This run uses the IHP SG13G2 PDK with a modified .lib file. The gates' delay, capacitance and power values were changed, so the results differ from those of the original IHP SG13G2. The other PDK files (.lef, .gds, wire RC) are unchanged.

**src/rtl/mem_ctrl.sv**
```systemverilog
// mem_ctrl -- byte-serial memory controller arbitrating an instruction-fetch
// port and a load/store port onto a single 8-bit RAM.
//
// Ports:
//   clk, rst         system clock; asynchronous active-high reset
//   if_req/if_addr   fetch request (always 4 bytes) and byte address
//   if_cancel        abandons a pending or in-flight fetch
//   if_done/if_data  one-cycle completion pulse and little-endian fetched word
//   mem_req/mem_we   load/store request, 1 = store
//   mem_len          00 = 1 byte, 01 = 2 bytes, 1x = 4 bytes
//   mem_addr         load/store byte address
//   mem_wdata        store data, byte i in bits [8i+7:8i]
//   mem_done         one-cycle completion pulse
//   mem_rdata        load data, zero-extended above the transferred bytes
//   ram_a/ram_wr     registered RAM byte address and write strobe
//   ram_dout         registered RAM write data
//   ram_din          RAM read data, valid one cycle after ram_a
//   busy             high whenever the controller is not idle
module mem_ctrl (
    input  logic        clk,
    input  logic        rst,
    input  logic        if_req,
    input  logic [31:0] if_addr,
    input  logic        if_cancel,
    output logic        if_done,
    output logic [31:0] if_data,
    input  logic        mem_req,
    input  logic        mem_we,
    input  logic [1:0]  mem_len,
    input  logic [31:0] mem_addr,
    input  logic [31:0] mem_wdata,
    output logic        mem_done,
    output logic [31:0] mem_rdata,
    output logic [31:0] ram_a,
    output logic        ram_wr,
    output logic [7:0]  ram_dout,
    input  logic [7:0]  ram_din,
    output logic        busy
);

    typedef enum logic [1:0] {
        IDLE   = 2'd0,
        IF_RD  = 2'd1,
        MEM_RD = 2'd2,
        MEM_WR = 2'd3
    } state_t;

    state_t      state, state_n;
    logic [2:0]  cnt, cnt_n;
    logic [2:0]  nbytes, nbytes_n;
    logic [31:0] wbuf, wbuf_n;
    logic [31:0] rbuf, rbuf_n;
    logic [31:0] rbuf_cap;
    logic [1:0]  rd_idx;
    logic [1:0]  wr_idx;

    logic [31:0] ram_a_n;
    logic        ram_wr_n;
    logic [7:0]  ram_dout_n;
    logic        if_done_n;
    logic        mem_done_n;
    logic [31:0] if_data_n;
    logic [31:0] mem_rdata_n;

    function automatic logic [2:0] len_to_bytes(input logic [1:0] len);
        case (len)
            2'b00:   len_to_bytes = 3'd1;
            2'b01:   len_to_bytes = 3'd2;
            default: len_to_bytes = 3'd4;
        endcase
    endfunction

    assign busy = (state != IDLE);

    // cnt = (cycle index within the transaction) - 1. In read states the
    // byte presented on ram_din during count c belongs to byte c-1, so
    // rbuf_cap merges it in; on the last count the merged word goes
    // straight to the output register alongside the done pulse.
    always_comb begin
        state_n     = state;
        cnt_n       = cnt;
        nbytes_n    = nbytes;
        wbuf_n      = wbuf;
        rbuf_n      = rbuf;
        ram_a_n     = ram_a;
        ram_wr_n    = 1'b0;
        ram_dout_n  = ram_dout;
        if_done_n   = 1'b0;
        mem_done_n  = 1'b0;
        if_data_n   = if_data;
        mem_rdata_n = mem_rdata;

        rd_idx   = cnt[1:0] - 2'd1;
        wr_idx   = cnt[1:0] + 2'd1;
        rbuf_cap = rbuf;
        rbuf_cap[{rd_idx, 3'b000} +: 8] = ram_din;

        case (state)
            IDLE: begin
                if (mem_req && !mem_done) begin
                    ram_a_n  = mem_addr;
                    cnt_n    = 3'd0;
                    nbytes_n = len_to_bytes(mem_len);
                    if (mem_we) begin
                        state_n    = MEM_WR;
                        wbuf_n     = mem_wdata;
                        ram_dout_n = mem_wdata[7:0];
                        ram_wr_n   = 1'b1;
                    end else begin
                        state_n = MEM_RD;
                        rbuf_n  = '0;
                    end
                end else if (if_req && !if_done && !if_cancel) begin
                    state_n  = IF_RD;
                    ram_a_n  = if_addr;
                    cnt_n    = 3'd0;
                    nbytes_n = 3'd4;
                    rbuf_n   = '0;
                end
            end

            IF_RD, MEM_RD: begin
                if (state == IF_RD && if_cancel) begin
                    // Flush: drop partial data, no done pulse.
                    state_n = IDLE;
                    cnt_n   = 3'd0;
                end else begin
                    if (cnt < nbytes - 3'd1) begin
                        ram_a_n = ram_a + 32'd1;
                    end
                    if (cnt != 3'd0) begin
                        rbuf_n = rbuf_cap;
                    end
                    if (cnt == nbytes) begin
                        state_n = IDLE;
                        cnt_n   = 3'd0;
                        if (state == IF_RD) begin
                            if_done_n = 1'b1;
                            if_data_n = rbuf_cap;
                        end else begin
                            mem_done_n  = 1'b1;
                            mem_rdata_n = rbuf_cap;
                        end
                    end else begin
                        cnt_n = cnt + 3'd1;
                    end
                end
            end

            MEM_WR: begin
                if (cnt < nbytes - 3'd1) begin
                    ram_a_n    = ram_a + 32'd1;
                    ram_dout_n = wbuf[{wr_idx, 3'b000} +: 8];
                    ram_wr_n   = 1'b1;
                    cnt_n      = cnt + 3'd1;
                end else begin
                    state_n    = IDLE;
                    cnt_n      = 3'd0;
                    mem_done_n = 1'b1;
                end
            end

            default: begin
                state_n = IDLE;
                cnt_n   = 3'd0;
            end
        endcase
    end

    always_ff @(posedge clk or posedge rst) begin
        if (rst) begin
            state     <= IDLE;
            cnt       <= '0;
            nbytes    <= '0;
            wbuf      <= '0;
            rbuf      <= '0;
            ram_a     <= '0;
            ram_wr    <= 1'b0;
            ram_dout  <= '0;
            if_done   <= 1'b0;
            mem_done  <= 1'b0;
            if_data   <= '0;
            mem_rdata <= '0;
        end else begin
            state     <= state_n;
            cnt       <= cnt_n;
            nbytes    <= nbytes_n;
            wbuf      <= wbuf_n;
            rbuf      <= rbuf_n;
            ram_a     <= ram_a_n;
            ram_wr    <= ram_wr_n;
            ram_dout  <= ram_dout_n;
            if_done   <= if_done_n;
            mem_done  <= mem_done_n;
            if_data   <= if_data_n;
            mem_rdata <= mem_rdata_n;
        end
    end

endmodule

```
**config.mk**
```make
export PLATFORM = ihp-sg13g2
export DESIGN_NAME = mem_ctrl
export DESIGN_NICKNAME = d
export VERILOG_FILES = /design/src/rtl/mem_ctrl.sv
export SDC_FILE = /design/constraint.sdc
export NUM_CORES = 1
export LEC_CHECK = 0
export ABC_CLOCK_PERIOD_IN_PS = 17500
export BUFFER_PORTS_ARGS = -buffer_cell sg13g2_buf_1
export CORE_MARGIN = 22
export CORE_UTILIZATION = 25
export CTS_BUF_LIST = sg13g2_buf_4 sg13g2_buf_8
export CTS_CLUSTER_SIZE = 6
export DETAILED_ROUTE_END_ITERATION = 16
export LIB_FILES = /design/modified/sg13g2_stdcell_typ_1p20V_25C.lib
export PLACE_DENSITY_LB_ADDON = 0.1
export SLEW_MARGIN = 20
export SYNTH_ARGS = -nofsm -noshare
export SYNTH_HDL_FRONTEND = slang
export SYNTH_SLANG_ARGS = --single-unit
```
**constraint.sdc**
```tcl
create_clock -name clk -period 17.5 [get_ports clk]
set_clock_uncertainty 0.15 [all_clocks]
set_input_delay 2.625 -clock clk [delete_from_list [all_inputs] [get_ports clk]]
set_output_delay 2.625 -clock clk [all_outputs]
set_load 0.05 [all_outputs]
```
**ihp-sg13g2_excerpts/config.mk**
```make
# Some lines of ihp-sg13g2/config.mk
# A value set with ?= is a default, which the design's own settings replace.
export DONT_USE_CELLS += \
sg13g2_lgcp_1 \
sg13g2_sighold \
sg13g2_slgcp_1 \
sg13g2_dfrbp_2
export CORE_MARGIN ?= 17.5
export PLACE_DENSITY ?= 0.65
export MIN_ROUTING_LAYER    ?= Metal2
export MAX_ROUTING_LAYER    ?= Metal5
```
**ihp-sg13g2_excerpts/tech.lef**
```lef
# Some lines of ihp-sg13g2/lef/sg13g2_tech.lef
LAYER Metal1
  TYPE ROUTING ;
  DIRECTION HORIZONTAL ;
  PITCH 0.42 ;
  WIDTH 0.16 ;
END Metal1
LAYER Metal2
  TYPE ROUTING ;
  DIRECTION VERTICAL ;
  PITCH 0.48 ;
  WIDTH 0.20 ;
END Metal2
LAYER Metal3
  TYPE ROUTING ;
  DIRECTION HORIZONTAL ;
  PITCH 0.42 ;
  WIDTH 0.20 ;
END Metal3
LAYER Metal4
  TYPE ROUTING ;
  DIRECTION VERTICAL ;
  PITCH 0.48 ;
  WIDTH 0.20 ;
END Metal4
LAYER Metal5
  TYPE ROUTING ;
  DIRECTION HORIZONTAL ;
  PITCH 0.42 ;
  WIDTH 0.20 ;
END Metal5
# Some lines of ihp-sg13g2/lef/sg13g2_stdcell.lef
SITE CoreSite
  CLASS CORE ;
  SIZE 0.48 BY 3.78 ;
END CoreSite
```
**ihp-sg13g2_excerpts/setRC.tcl**
```tcl
# Some lines of ihp-sg13g2/setRC.tcl
# Resistance in kohm and capacitance in pF, per um of wire. Final timing uses extracted values instead.
set_layer_rc -layer Metal2 -resistance 2.53519E-03 -capacitance 1.69121E-04
set_layer_rc -layer Metal3 -resistance 1.54329E-03 -capacitance 1.82832E-04
set_layer_rc -layer Metal4 -resistance 6.31424E-04 -capacitance 1.66454E-04
set_layer_rc -layer Metal5 -resistance 6.84051E-04 -capacitance 8.57431E-05
set_wire_rc -signal -resistance 2.07259E-03 -capacitance 1.73072E-04
set_wire_rc -clock -resistance 2.48603E-03 -capacitance 1.44812E-04
```
**ihp-sg13g2_excerpts/modified/cells.lib**
```liberty
/* modified .lib: these are not the original PDK's values */
/* An excerpt, not the whole library; the values are the modified ones that the flow read. It holds,
   for a selection of cell families, the type with the most instances after synthesis of the first
   run. It also covers part of the worst setup path after synthesis of the first run. Some of that
   path's arcs have their delay table, with only the index points near the path's slews and loads.
   Where several tables fit an arc's edges, the slowest sets its delay; tables that set no delay on
   this path are left out. The other tables are samples, cut to their first index points. Other
   cells, attributes and tables are omitted. */
/* /design/modified/sg13g2_stdcell_typ_1p20V_25C.lib (modified) */
library (sg13g2_stdcell_typ_1p20V_25C) {
  delay_model : table_lookup;
  capacitive_load_unit (1,pf);
  leakage_power_unit : "1pW";
  time_unit : "1ns";
  voltage_unit : "1V";
  nom_voltage : 1.2;
  power_lut_template (POWER_7x7ds1) {
    variable_1 : input_transition_time;
    variable_2 : total_output_net_capacitance;
  }
  lu_table_template (TIMING_DELAY_7x7ds1) {
    variable_1 : input_net_transition;
    variable_2 : total_output_net_capacitance;
  }
  power_lut_template (passive_POWER_7x1ds1) {
    variable_1 : input_transition_time;
  }
  cell (sg13g2_a21o_1) {
    area : 12.7008;
    pin (X) {
      direction : "output";
      function : "((A1*A2)+B1)";
      timing () {
        related_pin : "B1";
        timing_sense : positive_unate;
        timing_type : combinational;
        when : "(A1 * !A2)";
        cell_fall (TIMING_DELAY_7x7ds1) {
          index_1 ("0.0186, 0.0966, 0.174");
          index_2 ("0.001, 0.0234");
          values ( \
            "0.0703094, 0.120707", \
            "0.095589, 0.146277", \
            "0.114003, 0.165876" \
          );
        }
      }
    }
    pin (A1) {
      direction : "input";
      capacitance : 0.00266323;
      rise_capacitance : 0.00265578;
      fall_capacitance : 0.00267069;
    }
    pin (A2) {
      direction : "input";
      capacitance : 0.00275119;
      rise_capacitance : 0.00279436;
      fall_capacitance : 0.00270801;
    }
    pin (B1) {
      direction : "input";
      capacitance : 0.002579;
      rise_capacitance : 0.00264204;
      fall_capacitance : 0.00251596;
    }
  }
  cell (sg13g2_a21oi_1) {
    area : 9.072;
    cell_leakage_power : 162.557;
    pin (Y) {
      direction : "output";
      function : "!((A1*A2)+B1)";
    }
    pin (A1) {
      direction : "input";
      capacitance : 0.00295364;
      rise_capacitance : 0.0029262;
      fall_capacitance : 0.00298108;
    }
    pin (A2) {
      direction : "input";
      capacitance : 0.0029885;
      rise_capacitance : 0.0030339;
      fall_capacitance : 0.0029431;
    }
    pin (B1) {
      direction : "input";
      capacitance : 0.00282072;
      rise_capacitance : 0.00288982;
      fall_capacitance : 0.00275163;
    }
  }
  cell (sg13g2_a22oi_1) {
    area : 10.8486;
    pin (Y) {
      direction : "output";
      function : "!((A1*A2)+(B1*B2))";
      timing () {
        related_pin : "A1";
        timing_sense : negative_unate;
        timing_type : combinational;
        when : "(A2 * B1)";
        cell_fall (TIMING_DELAY_7x7ds1) {
          index_1 ("0.0966, 0.174");
          index_2 ("0.001, 0.0234, 0.039");
          values ( \
            "0.0593472, 0.141733, 0.192119", \
            "0.075244, 0.170913, 0.223835" \
          );
        }
      }
    }
    pin (A1) {
      direction : "input";
      capacitance : 0.00304154;
      rise_capacitance : 0.00301896;
      fall_capacitance : 0.00306412;
    }
    pin (A2) {
      direction : "input";
      capacitance : 0.00303378;
      rise_capacitance : 0.00308412;
      fall_capacitance : 0.00298344;
    }
    pin (B1) {
      direction : "input";
      capacitance : 0.00297711;
      rise_capacitance : 0.00311155;
      fall_capacitance : 0.00284269;
    }
    pin (B2) {
      direction : "input";
      capacitance : 0.00295508;
      rise_capacitance : 0.00301721;
      fall_capacitance : 0.00289296;
    }
  }
  cell (sg13g2_and2_1) {
    area : 9.072;
    cell_leakage_power : 183.021;
    pin (X) {
      direction : "output";
      function : "(A*B)";
      timing () {
        related_pin : "A";
        timing_sense : positive_unate;
        timing_type : combinational;
        cell_rise (TIMING_DELAY_7x7ds1) {
          index_1 ("0.0186, 0.0966, 0.174");
          index_2 ("0.001, 0.0234, 0.039");
          values ( \
            "0.0563529, 0.11482, 0.151967", \
            "0.0837141, 0.143008, 0.180091", \
            "0.101669, 0.161666, 0.198941" \
          );
        }
      }
    }
    pin (A) {
      direction : "input";
      capacitance : 0.00305107;
      rise_capacitance : 0.00305324;
      fall_capacitance : 0.00304889;
    }
    pin (B) {
      direction : "input";
      capacitance : 0.00304334;
      rise_capacitance : 0.0031074;
      fall_capacitance : 0.00297929;
    }
  }
  cell (sg13g2_buf_1) {
    area : 7.2576;
    cell_leakage_power : 126.865;
    pin (X) {
      direction : "output";
      function : "A";
    }
    pin (A) {
      direction : "input";
      capacitance : 0.00230866;
      rise_capacitance : 0.00233858;
      fall_capacitance : 0.00227873;
    }
  }
  cell (sg13g2_buf_2) {
    area : 9.072;
    pin (X) {
      direction : "output";
      function : "A";
      timing () {
        related_pin : "A";
        timing_sense : positive_unate;
        timing_type : combinational;
        cell_fall (TIMING_DELAY_7x7ds1) {
          index_1 ("0.0186, 0.0966");
          index_2 ("0.001, 0.0468");
          values ( \
            "0.0604372, 0.121342", \
            "0.0963554, 0.158548" \
          );
        }
      }
    }
    pin (A) {
      direction : "input";
      capacitance : 0.00267165;
      rise_capacitance : 0.00271626;
      fall_capacitance : 0.00262703;
    }
  }
  cell (sg13g2_dfrbpq_1) {
    area : 48.9888;
    cell_leakage_power : 719.828;
    pin (Q) {
      direction : "output";
      function : "IQ";
      timing () {
        related_pin : "CLK";
        timing_sense : non_unate;
        timing_type : rising_edge;
        cell_rise (TIMING_DELAY_7x7ds1) {
          index_1 ("0.0186, 0.0966");
          index_2 ("0.001, 0.0234, 0.039");
          values ( \
            "0.207895, 0.294669, 0.35228", \
            "0.257864, 0.345404, 0.403168" \
          );
        }
      }
    }
    pin (CLK) {
      direction : "input";
      capacitance : 0.00335131;
      rise_capacitance : 0.00359291;
      fall_capacitance : 0.00306944;
      internal_power () {
        rise_power (passive_POWER_7x1ds1) {
          index_1 ("0.0186, 0.0966");
          values ( \
            "0.0117096, 0.0113001" \
          );
        }
      }
    }
    pin (D) {
      direction : "input";
      capacitance : 0.00171774;
      rise_capacitance : 0.00170553;
      fall_capacitance : 0.00172996;
    }
    pin (RESET_B) {
      direction : "input";
      capacitance : 0.00615486;
      rise_capacitance : 0.00616687;
      fall_capacitance : 0.00614484;
    }
    ff (IQ,IQN) {
      clear : "RESET_B'";
      clocked_on : "CLK";
      next_state : "D";
    }
  }
  cell (sg13g2_inv_1) {
    area : 5.4432;
    cell_leakage_power : 103.325;
    pin (Y) {
      direction : "output";
      function : "!(A)";
      timing () {
        related_pin : "A";
        timing_sense : negative_unate;
        timing_type : combinational;
        cell_rise (TIMING_DELAY_7x7ds1) {
          index_1 ("0.0186, 0.0966, 0.174");
          index_2 ("0.001, 0.0234, 0.039");
          values ( \
            "0.0263228, 0.108668, 0.164015", \
            "0.0509868, 0.163045, 0.220598", \
            "0.0633079, 0.206118, 0.270383" \
          );
        }
      }
    }
    pin (A) {
      direction : "input";
      capacitance : 0.00338359;
      rise_capacitance : 0.00344466;
      fall_capacitance : 0.00332254;
    }
  }
  cell (sg13g2_mux2_1) {
    area : 18.144;
    cell_leakage_power : 283.29;
    pin (X) {
      direction : "output";
      function : "(!S*A0)+(S*A1)";
      timing () {
        related_pin : "A0";
        timing_sense : positive_unate;
        timing_type : combinational;
        cell_rise (TIMING_DELAY_7x7ds1) {
          index_1 ("0.0186, 0.0966, 0.174");
          index_2 ("0.001, 0.0234, 0.039");
          values ( \
            "0.0847611, 0.160528, 0.208152", \
            "0.122863, 0.198986, 0.246714", \
            "0.14879, 0.225872, 0.273753" \
          );
        }
      }
      internal_power () {
        related_pin : "S";
        rise_power (POWER_7x7ds1) {
          index_1 ("0.0186, 0.0966, 0.174");
          index_2 ("0.001, 0.0234");
          values ( \
            "0.00608144, 0.00633644", \
            "0.00602024, 0.00626231", \
            "0.00599933, 0.00619397" \
          );
        }
      }
    }
    pin (A0) {
      direction : "input";
      capacitance : 0.00372594;
      rise_capacitance : 0.00378283;
      fall_capacitance : 0.00366903;
    }
    pin (A1) {
      direction : "input";
      capacitance : 0.00386538;
      rise_capacitance : 0.00392205;
      fall_capacitance : 0.00380871;
    }
    pin (S) {
      direction : "input";
      capacitance : 0.00676742;
      rise_capacitance : 0.00682943;
      fall_capacitance : 0.0067054;
    }
  }
  cell (sg13g2_nand2_1) {
    area : 7.2576;
    cell_leakage_power : 199.052;
    pin (Y) {
      direction : "output";
      function : "!(A*B)";
      timing () {
        related_pin : "A";
        timing_sense : negative_unate;
        timing_type : combinational;
        cell_rise (TIMING_DELAY_7x7ds1) {
          index_1 ("0.0186, 0.0966");
          index_2 ("0.001, 0.0234, 0.039");
          values ( \
            "0.0170385, 0.0651452, 0.097572", \
            "0.0327792, 0.0971347, 0.130718" \
          );
        }
      }
    }
    pin (A) {
      direction : "input";
      capacitance : 0.00259734;
      rise_capacitance : 0.00263488;
      fall_capacitance : 0.0025598;
    }
    pin (B) {
      direction : "input";
      capacitance : 0.00268031;
      rise_capacitance : 0.00278643;
      fall_capacitance : 0.00257418;
    }
  }
  cell (sg13g2_nor2_1) {
    area : 7.2576;
    cell_leakage_power : 158.384;
    pin (Y) {
      direction : "output";
      function : "!(A+B)";
    }
    pin (A) {
      direction : "input";
      capacitance : 0.00316231;
      rise_capacitance : 0.00313267;
      fall_capacitance : 0.00319195;
    }
    pin (B) {
      direction : "input";
      capacitance : 0.00303582;
      rise_capacitance : 0.00311248;
      fall_capacitance : 0.00295915;
    }
  }
  cell (sg13g2_nor2b_1) {
    area : 9.072;
    pin (Y) {
      direction : "output";
      function : "!(A+!B_N)";
      timing () {
        related_pin : "B_N";
        timing_sense : positive_unate;
        timing_type : combinational;
        cell_fall (TIMING_DELAY_7x7ds1) {
          index_1 ("0.0186, 0.0966, 0.174");
          index_2 ("0.001, 0.0234, 0.039");
          values ( \
            "0.0495001, 0.094852, 0.124249", \
            "0.077552, 0.123896, 0.153358", \
            "0.0949654, 0.142133, 0.171651" \
          );
        }
      }
    }
    pin (A) {
      direction : "input";
      capacitance : 0.00304042;
      rise_capacitance : 0.00311728;
      fall_capacitance : 0.00296356;
    }
    pin (B_N) {
      direction : "input";
      capacitance : 0.00235657;
      rise_capacitance : 0.00238798;
      fall_capacitance : 0.00232517;
    }
  }
  cell (sg13g2_o21ai_1) {
    area : 9.072;
    cell_leakage_power : 172.23;
    pin (Y) {
      direction : "output";
      function : "!((A1+A2)*B1)";
      timing () {
        related_pin : "A1";
        timing_sense : negative_unate;
        timing_type : combinational;
        cell_rise (TIMING_DELAY_7x7ds1) {
          index_1 ("0.0186, 0.0966, 0.174");
          index_2 ("0.001, 0.0234, 0.039");
          values ( \
            "0.0855571, 0.286243, 0.42366", \
            "0.122046, 0.327721, 0.4655", \
            "0.145772, 0.363219, 0.501503" \
          );
        }
      }
      internal_power () {
        related_pin : "B1";
        rise_power (POWER_7x7ds1) {
          index_1 ("0.0186, 0.0966");
          index_2 ("0.001, 0.0234, 0.039");
          values ( \
            "0.00113925, 0.00148473, 0.0014796", \
            "0.00103608, 0.00132595, 0.00135217" \
          );
        }
      }
    }
    pin (A1) {
      direction : "input";
      capacitance : 0.00293325;
      rise_capacitance : 0.00301384;
      fall_capacitance : 0.00285266;
    }
    pin (A2) {
      direction : "input";
      capacitance : 0.00290632;
      rise_capacitance : 0.00306896;
      fall_capacitance : 0.00274368;
    }
    pin (B1) {
      direction : "input";
      capacitance : 0.00279238;
      rise_capacitance : 0.00287067;
      fall_capacitance : 0.00271409;
    }
  }
  cell (sg13g2_or3_1) {
    area : 12.7008;
    cell_leakage_power : 176.788;
    pin (X) {
      direction : "output";
      function : "(A+B+C)";
      timing () {
        related_pin : "C";
        timing_sense : positive_unate;
        timing_type : combinational;
        cell_fall (TIMING_DELAY_7x7ds1) {
          index_1 ("0.0186, 0.0966, 0.174");
          index_2 ("0.001, 0.0234");
          values ( \
            "0.147558, 0.245442", \
            "0.18511, 0.283846", \
            "0.215318, 0.315766" \
          );
        }
      }
    }
    pin (A) {
      direction : "input";
      capacitance : 0.00321685;
      rise_capacitance : 0.00322996;
      fall_capacitance : 0.00320374;
    }
    pin (B) {
      direction : "input";
      capacitance : 0.00313426;
      rise_capacitance : 0.00317983;
      fall_capacitance : 0.00308869;
    }
    pin (C) {
      direction : "input";
      capacitance : 0.00297982;
      rise_capacitance : 0.00309924;
      fall_capacitance : 0.00286041;
    }
  }
  cell (sg13g2_xnor2_1) {
    area : 14.5152;
    cell_leakage_power : 401.22;
    pin (Y) {
      direction : "output";
      function : "!(A^B)";
      timing () {
        related_pin : "A";
        timing_sense : non_unate;
        timing_type : combinational;
        cell_rise (TIMING_DELAY_7x7ds1) {
          index_1 ("0.0186, 0.0966, 0.174");
          index_2 ("0.001, 0.0234");
          values ( \
            "0.0500444, 0.171502", \
            "0.0753828, 0.201096", \
            "0.0911234, 0.226658" \
          );
        }
      }
    }
    pin (A) {
      direction : "input";
      capacitance : 0.00635262;
      rise_capacitance : 0.00639013;
      fall_capacitance : 0.00631512;
    }
    pin (B) {
      direction : "input";
      capacitance : 0.00574979;
      rise_capacitance : 0.00577386;
      fall_capacitance : 0.00572572;
    }
  }
}
```
The following results are with the modified .lib, not the original.
Use of the excerpt's cells after synthesis of the first run
{ "synth_cell_usage": {"columns": ["cell", "n", "area_um2"], "rows": [
  ["dfrbpq_1", 179, 8769.0],
  ["mux2_1", 136, 2467.6],
  ["o21ai_1", 77, 698.5],
  ["nand2_1", 77, 558.8],
  ["inv_1", 53, 288.5],
  ["nor2_1", 47, 341.1],
  ["buf_1", 38, 275.8],
  ["a21oi_1", 30, 272.2],
  ["buf_2", 28, 254.0],
  ["a22oi_1", 16, 173.6],
  ["a21o_1", 14, 177.8],
  ["nor2b_1", 14, 127.0],
  ["and2_1", 12, 108.9],
  ["xnor2_1", 5, 72.6],
  ["or3_1", 4, 50.8],
  ["types not in the excerpt (19)", 178, 2307.9],
  ["all cells", 908, 16944.1]
]} }

Slew, load and delay along the worst setup path after synthesis of the first run
OpenSTA, ideal clock, no wires.
{ "synth_path_start": {"kind": "input to register", "port_arrival_ns": 2.6250} }
{ "synth_path_arcs": {"columns": ["cell", "pins", "edges", "input_transition_ns", "load_cap_pF", "cell_delay_ns"], "rows": [
  ["nor2b_1", "B_N to Y", "fall to fall", 0.0000, 0.0026, 0.0461],
  ["buf_2", "A to X", "fall to fall", 0.0528, 0.0287, 0.1134],
  ["a21o_1", "B1 to X", "fall to fall", 0.0559, 0.0026, 0.0861],
  ["buf_2", "A to X", "fall to fall", 0.0210, 0.0171, 0.0830],
  ["nand2_1", "A to Y", "fall to rise", 0.0387, 0.0136, 0.0505],
  ["buf_1", "A to X", "rise to rise", 0.0547, 0.0297, 0.1472],
  ["a22oi_1", "A1 to Y", "rise to fall", 0.1279, 0.0029, 0.0731],
  ["or3_1", "C to X", "fall to fall", 0.0485, 0.0017, 0.1652]
]} }
{ "synth_capture": {"arrival_time_ns": 3.3893, "required_ns": 17.1837, "slack_ns": 13.7944} }

The following results are with the modified .lib, not the original.
==> key figures, run 1 <==
Setup path
  • Worst-path cell with the longest stage delay: sg13g2_buf_1
  • Critical Path Max Stage Delay: between 200 and 300 ps
  • Path depth of the worst reg2reg path: 6
  • Data arrival at the endpoint of the critical path: 4020 ps
  • Worst Setup Start Kind: input pin
  • Endpoint of the most critical register-to-register path: if_data[21]
  • Required time reported for the critical path endpoint: roughly 17000 ps
  • Origin of the critical flop-to-flop path: cnt[0]
  • Setup CP Type: input pin to asynchronous set/reset pin
  • Critical path, cell by cell: buf_1 > inv_1 > buf_1 > buf_1 > buf_1 > buf_1 > buf_1
  • Maximum net fanout on the critical path: 8
  • Endpoint kind of the worst setup timing path: asynchronous set/reset pin
  • Worst path most repeated cell: sg13g2_buf_1
  • Setup slack of the worst register-to-register path: between 15000 and 20000 ps

Clock network
  • Clock slew seen by the registers of the worst setup and hold paths: 30 ps
  • CTS tree: done
  • Post-CTS setup repair buffer count: 0
  • Root buf cell: sg13g2_buf_8
  • Gates resized, CTS repair: 0
  • CTS hold repair buffers: 0
  • Number of sinks handled by clock tree synthesis: 179
  • CTS buffer count: 49
  • Clock tree buffer depth: 3
  • Number of H-tree levels: 5
  • Worst skew pair latency: 310 ps

Drt
  • Post-DR vias/cell: a little over 6
  • Residual DRC: 0
  • Routed WL: approximately 44000 um
  • Antenna Violating Nets Remaining: 0
  • Number of iterations in the first detailed-routing pass: 4
  • Wirelength per Cell: around 37 um
  • Via count of the routed design: 7437
  • Drt first-iter violations: between 300 and 400

Timing
  • Max-fanout violation count: 1
  • Unrepaired setup endpoints after global routing: false
  • Final Hold Viols: 0
  • Final period demand of the worst path: around 4100 ps
  • Maximum achievable frequency: about 240 MHz
  • Transition time at the pin with the least slew margin: roughly 530 ps
  • Share of the clock period used by the worst path: 0.235
  • Setup_tns: 0 ps
  • Headroom to the max-slew limit: 0.789
  • Final setup violation count: 0
  • Max Slew Vio Count: 0

Power
  • Combinational cell fraction of total power: 0.344
  • Share of power burned in registers: 0.499
  • Static Leakage: roughly 3700 nW
  • Total power density per cell area: around 95 nW/um2
  • Net switching power: between 0.6 and 0.7 mW
  • Worst vdd rail ir drop: between 0.0009 and 0.001 V
  • Internal power consumption: 1.17 mW
  • Power share of the clock group: 0.157
  • Proportion of total power due to net switching: 0.369

Yosys
  • Sequential element share of the synthesized area: 0.518
  • Ranking of synthesized cells by area: sg13g2_dfrbpq_1 (52%), sg13g2_mux2_1 (15%), sg13g2_o21ai_1 (4.1%)
  • Avg Cell Area, Syn: around 19 um2
  • Register bit count reported by yosys: approximately 180
  • Synthesized netlist net count: approximately 1000
  • Cell Area, Synth: roughly 17000 um2
  • Cell count after synthesis: 908
  • Number of distinct library cell variants in the gate-level netlist after synthesis: 34
  • Portion of synthesized cell area occupied by the leading cell type: 0.518
  • Post-synthesis cell type with the largest combined area: sg13g2_dfrbpq_1
  • Most used flip-flop cell after synthesis: sg13g2_dfrbpq_1
  • Most common cell in the synthesized netlist: sg13g2_dfrbpq_1
  • Most frequent cells after synthesis: sg13g2_dfrbpq_1 (179), sg13g2_mux2_1 (136), sg13g2_nand2_1 (77), sg13g2_o21ai_1 (77), sg13g2_inv_1 (53)
  • Number of synthesis warnings: 1

Global routing
  • Vias in the first global route: roughly 8400
  • Total GRT Usage: 0.0627
  • GR Overflow Total: 0
  • Pin count of the biggest net entering global routing: 17
  • Wire length of the first global-routing pass: 65200 um
  • Antenna violations before repair: 0

Die
  • Die Footprint: between 90000 and 100000 um2
  • Placement row count: 68
  • Die W: between 300 and 400 um
  • Ports: 220
  • Number of tapcells: 0
  • Core region area: around 67000 um2
  • Starting utilization of the core area: 0.253
  • Floorplan die height: about 300 um

Min path
  • Path type of the worst min-delay path: flip-flop to flip-flop
  • Hold EP: mem_rdata[26]
  • Worst hold path cell count: 2
  • Min-Delay Startpoint: mem_rdata[26]

Placed design
  • Detailed-placement wirelength estimate: 34500 um
  • Count of buffers inserted at the top-level ports: 219
  • GP Congestion: approximately 0.53
  • Post-Place Cell Area: roughly 18000 um2

Flow run
  • MaxCap Viol Count: 0

Final layout
  • Antenna cells: 0
  • Net count reported at finish: between 1000 and 1500
  • Area of all placed cells without fillers: roughly 20000 um2
  • Fraction of layout instances using a drive strength above 1: 0.0491
  • Filler cells: between 4000 and 5000
  • Relative area change from synthesis to final layout: 15.6%

Outcome
  • Outcome: complete, but fails checks
  • Failing checks: max-fanout violations
==> state kept, by name, summed over array words and instances (netlist names) <==
| register | count |
|---|---|
| if_data | 32 |
| mem_rdata | 32 |
| ram_a | 32 |
| rbuf | 32 |
| wbuf | 32 |
| ram_dout | 8 |
| cnt | 3 |
| nbytes | 3 |
| state | 2 |
| if_done | 1 |
| mem_done | 1 |
| ram_wr | 1 |
==> how the worst max path moves through the flow <==
stage	start	end	slack [ps]	cells after the start
CTS	state[0]	busy	13370	3
detailed placement	rst	mem_rdata[13]	13020	7
finish	rst	if_data[21]	13390	7
global route	rst	if_data[21]	13260	7
floorplan	rst	cnt[0]	9510	1
global placement	mem_req	wbuf[25]	13070	7
==> stage by stage <==
step	instances	setup WS, ps	util	power, mW	hold WS (ps)
floorplan	908	9510	-	1.42	184
global placement	1139	13070	0.275	1.59	193
detailed placement	1139	13020	0.275	1.59	196
CTS	1201	13370	0.293	1.88	207
global route	1201	13260	0.293	1.97	216
finish	1201	13390	0.293	1.86	203
==> critical path: cells and delay by family <==
kind / cells / cell delay, ps
buffers and inverters: 7 / 1390
==> routing by layer <==
layer / vias up / wire (um) / global-route usage
Metal1: 3903 / - / -
Metal2: 3496 / 22900 / 0.146
Metal3: 38 / 20800 / 0.108
Metal4: 0 / 295 / 0
Metal5: - / 0 / 0
==> cell type report <==
class / count / area, um2 / share of cell area
inverters: 55 / 303 / 0.0155
repair buffers: 314 / 2280 / 0.116
clock inverters: 13 / 70.8 / 0.00361
clock buffers: 49 / 1160 / 0.0590
multi-input cells: 591 / 7010 / 0.358
flip-flops and latches: 179 / 8770 / 0.448
==> layout by cell type, fill, tap and decap left out, drive strengths merged <==
cell type and count:
a21o 14, nor2b 14, nand2 79, nand3 44
dfrbpq 179, o21ai 77, nand2b 9, nor2 47
and4 4, nand4 16, inv 68, nor4 6
and3 9, nand3b 3, mux4 8, or4 2
nor3 29, mux2 136, buf 363, a221oi 21
xnor2 5, or3 4, a21oi 33, and2 12
or2 3, a22oi 16
==> power by group through the flow <==
stage	Combinational (mW)	Sequential [mW]	Clock, mW
after floorplan	0.352	1.07	0
final	0.640	0.930	0.293
after CTS	0.654	0.934	0.296
after global placement	0.655	0.938	0
after detailed placement	0.653	0.938	0
after global routing	0.708	0.948	0.313
==> logic make-up after synthesis <==
| logic type | synth area share |
|---|---|
| AND/OR/NAND/NOR | 0.147 |
| flip-flops | 0.518 |
| AO/OA/AOI/OAI | 0.0986 |
| multiplexers | 0.164 |
| buffers and inverters | 0.0690 |
| XOR/XNOR | 0.00428 |
(Power assumes the default switching activity.)
==> run 2, diff against run 1 <==
Settings changed: ABC_CLOCK_PERIOD_IN_PS 17500 to 3370.
Clock period 17.5 ns to 3.37 ns, I/O delays scaled along.
The following results are with the modified .lib, not the original.
==> key figures, run 2 (same netlist as run 1, synthesis figures left out) <==
Clock network
  • CTS hold repair buffers: 0 (unchanged)
  • CTS tree: done (unchanged)
  • Root buf cell: sg13g2_buf_8 (unchanged)
  • Number of H-tree levels: 5 (unchanged)
  • Gates resized, CTS repair: 0 (unchanged)
  • Clock tree buffer depth: 3 (unchanged)
  • Worst skew pair latency: 320 ps (was 310 ps)
  • CTS buffer count: 49 (unchanged)
  • Clock slew seen by the registers of the worst setup and hold paths: 30 ps (about the same)
  • Number of sinks handled by clock tree synthesis: 179 (unchanged)
  • Post-CTS setup repair buffer count: 0 (unchanged)

Die
  • Number of tapcells: 0 (unchanged)
  • Die W: 304 um (unchanged)
  • Placement row count: 68 (unchanged)
  • Ports: 220 (unchanged)
  • Floorplan die height: 304 um (unchanged)
  • Starting utilization of the core area: 0.253 (unchanged)
  • Core region area: 66900 um2 (unchanged)
  • Die Footprint: 92600 um2 (unchanged)

Outcome
  • Failing checks: max-fanout violations (unchanged)
  • Outcome: complete, but fails checks (unchanged)

Setup path
  • Required time reported for the critical path endpoint: 3380 ps (was 17410 ps)
  • Worst Setup Start Kind: flip-flop (was input pin)
  • Endpoint kind of the worst setup timing path: flip-flop (was asynchronous set/reset pin)
  • Setup CP Type: flip-flop to flip-flop (was input pin to asynchronous set/reset pin)
  • Data arrival at the endpoint of the critical path: 2110 ps (was 4020 ps)
  • Setup slack of the worst register-to-register path: 1270 ps (was 15260 ps)
  • Maximum net fanout on the critical path: 8 (unchanged)
  • Path depth of the worst reg2reg path: 6 (unchanged)

Drt
  • Number of iterations in the first detailed-routing pass: 4 (unchanged)
  • Residual DRC: 0 (unchanged)
  • Antenna Violating Nets Remaining: 0 (unchanged)
  • Drt first-iter violations: 279 (was 301)
  • Post-DR vias/cell: 6.24 (was 6.19)
  • Via count of the routed design: 7517 (was 7437)
  • Wirelength per Cell: 37.2 um (was 36.7 um)
  • Routed WL: 44800 um (was 44000 um)

Final layout
  • Antenna cells: 0 (unchanged)
  • Relative area change from synthesis to final layout: 15.8% (was 15.6%)
  • Fraction of layout instances using a drive strength above 1: 0.0523 (was 0.0491)
  • Filler cells: 4504 (was 4506)
  • Leading cell type in the layout, fill and taps excluded: sg13g2_buf_1 (unchanged)
  • Area of all placed cells without fillers: 19600 um2 (about the same)
  • Net count reported at finish: 1305 (was 1302)
  • Commonest cells after routing, fill and taps aside: sg13g2_buf_1 (314), sg13g2_dfrbpq_1 (179), sg13g2_mux2_1 (136) (unchanged)

Timing
  • Final setup violation count: 0 (unchanged)
  • Worst hold-check slack: 198 ps (was 203 ps)
  • Maximum achievable frequency: between 400 and 500 MHz
  • Unrepaired setup endpoints after global routing: false (unchanged)
  • Final period demand of the worst path: between 2000 and 2500 ps
  • Max-fanout violation count: 1 (unchanged)
  • Setup_tns: 0 ps (unchanged)
  • Final Hold Viols: 0 (unchanged)
  • Max Slew Vio Count: 0 (unchanged)
  • Headroom to the max-slew limit: 0.794 (was 0.789)
  • Share of the clock period used by the worst path: 0.623
  • Transition time at the pin with the least slew margin: 516 ps (was 529 ps)

Global routing
  • Total GRT Usage: 0.0638 (was 0.0627)
  • Antenna violations before repair: 0 (unchanged)
  • Pin count of the biggest net entering global routing: 17 (unchanged)
  • Wire length of the first global-routing pass: 65900 um (was 65200 um)
  • GR Overflow Total: 0 (unchanged)
  • Vias in the first global route: 8321 (was 8365)

Flow run
  • MaxCap Viol Count: 0 (unchanged)

Placed design
  • GP Congestion: 0.529 (was 0.533)
  • Post-Place Cell Area: 18400 um2 (about the same)
  • Detailed-placement wirelength estimate: 34800 um (was 34500 um)
  • Count of buffers inserted at the top-level ports: 219 (unchanged)

Power
  • Static Leakage: 3740 nW (was 3750 nW)
  • Worst vdd rail ir drop: 0.00611 V (was 0.000974 V)
  • Total power density per cell area: 492 nW/um2 (was 95.1 nW/um2)

Min path
  • Path type of the worst min-delay path: flip-flop to flip-flop (unchanged)
  • Worst hold path cell count: 2 (unchanged)
run 2: changes by cell type in the layout (fill, tap and decap cells not counted), sizes merged:
cell	change
buf	+3
run 2: layout make-up:
type,instances,area [um2],area share
Clock buffer,49,1160,0.0589
Sequential cell,179,8770,0.447
Inverter,55,308,0.0157
Multi-Input combinational cell,591,7010,0.357
Clock inverter,13,70.8,0.00361
Timing Repair Buffer,317,2310,0.118
run 2: worst max-delay path, cell delays in order (launching register included):
cell and delay [ps]:
sg13g2_dfrbpq_1 350, sg13g2_xnor2_1 120, sg13g2_nand4_1 210, sg13g2_nor2_1 390, sg13g2_buf_2 280, sg13g2_buf_1 210, sg13g2_mux2_1 220
run 2: through the flow:
stage / std cells / util / power, mW / setup slack [ps]
floorplan: 908 / - / 7.35 / 1150
global placement: 1142 / 0.275 / 8.26 / 996
detailed placement: 1142 / 0.275 / 8.26 / 1010
CTS: 1204 / 0.293 / 9.79 / 1220
global route: 1204 / 0.293 / 10.2 / 1040
finish: 1204 / 0.293 / 9.65 / 1270
run 2: metal layers:
layer,wire [um],global-route usage,part of all wire,vias to the layer above
Metal5,0,0,0,-
Metal4,539,0.00180,0.012,0
Metal3,20700,0.105,0.46,74
Metal2,23600,0.153,0.53,3525
Metal1,-,-,-,3918
run 2: report_power, final:
group / internal [mW] / switching [mW]
sequential: 4.38 / 0.446
combinational: 0.931 / 2.39
clock: 0.777 / 0.733
total: 6.08 / 3.57
run 2: final timing paths:
path	from	to
worst max-delay path	cnt[1]	if_data[2]
worst min-delay path	mem_rdata[31]	mem_rdata[31]
worst max register to register	cnt[1]	if_data[2]
worst min register to register	mem_rdata[31]	mem_rdata[31]
max in group asynchronous	rst	rbuf[0]
min in group asynchronous	rst	mem_rdata[2]
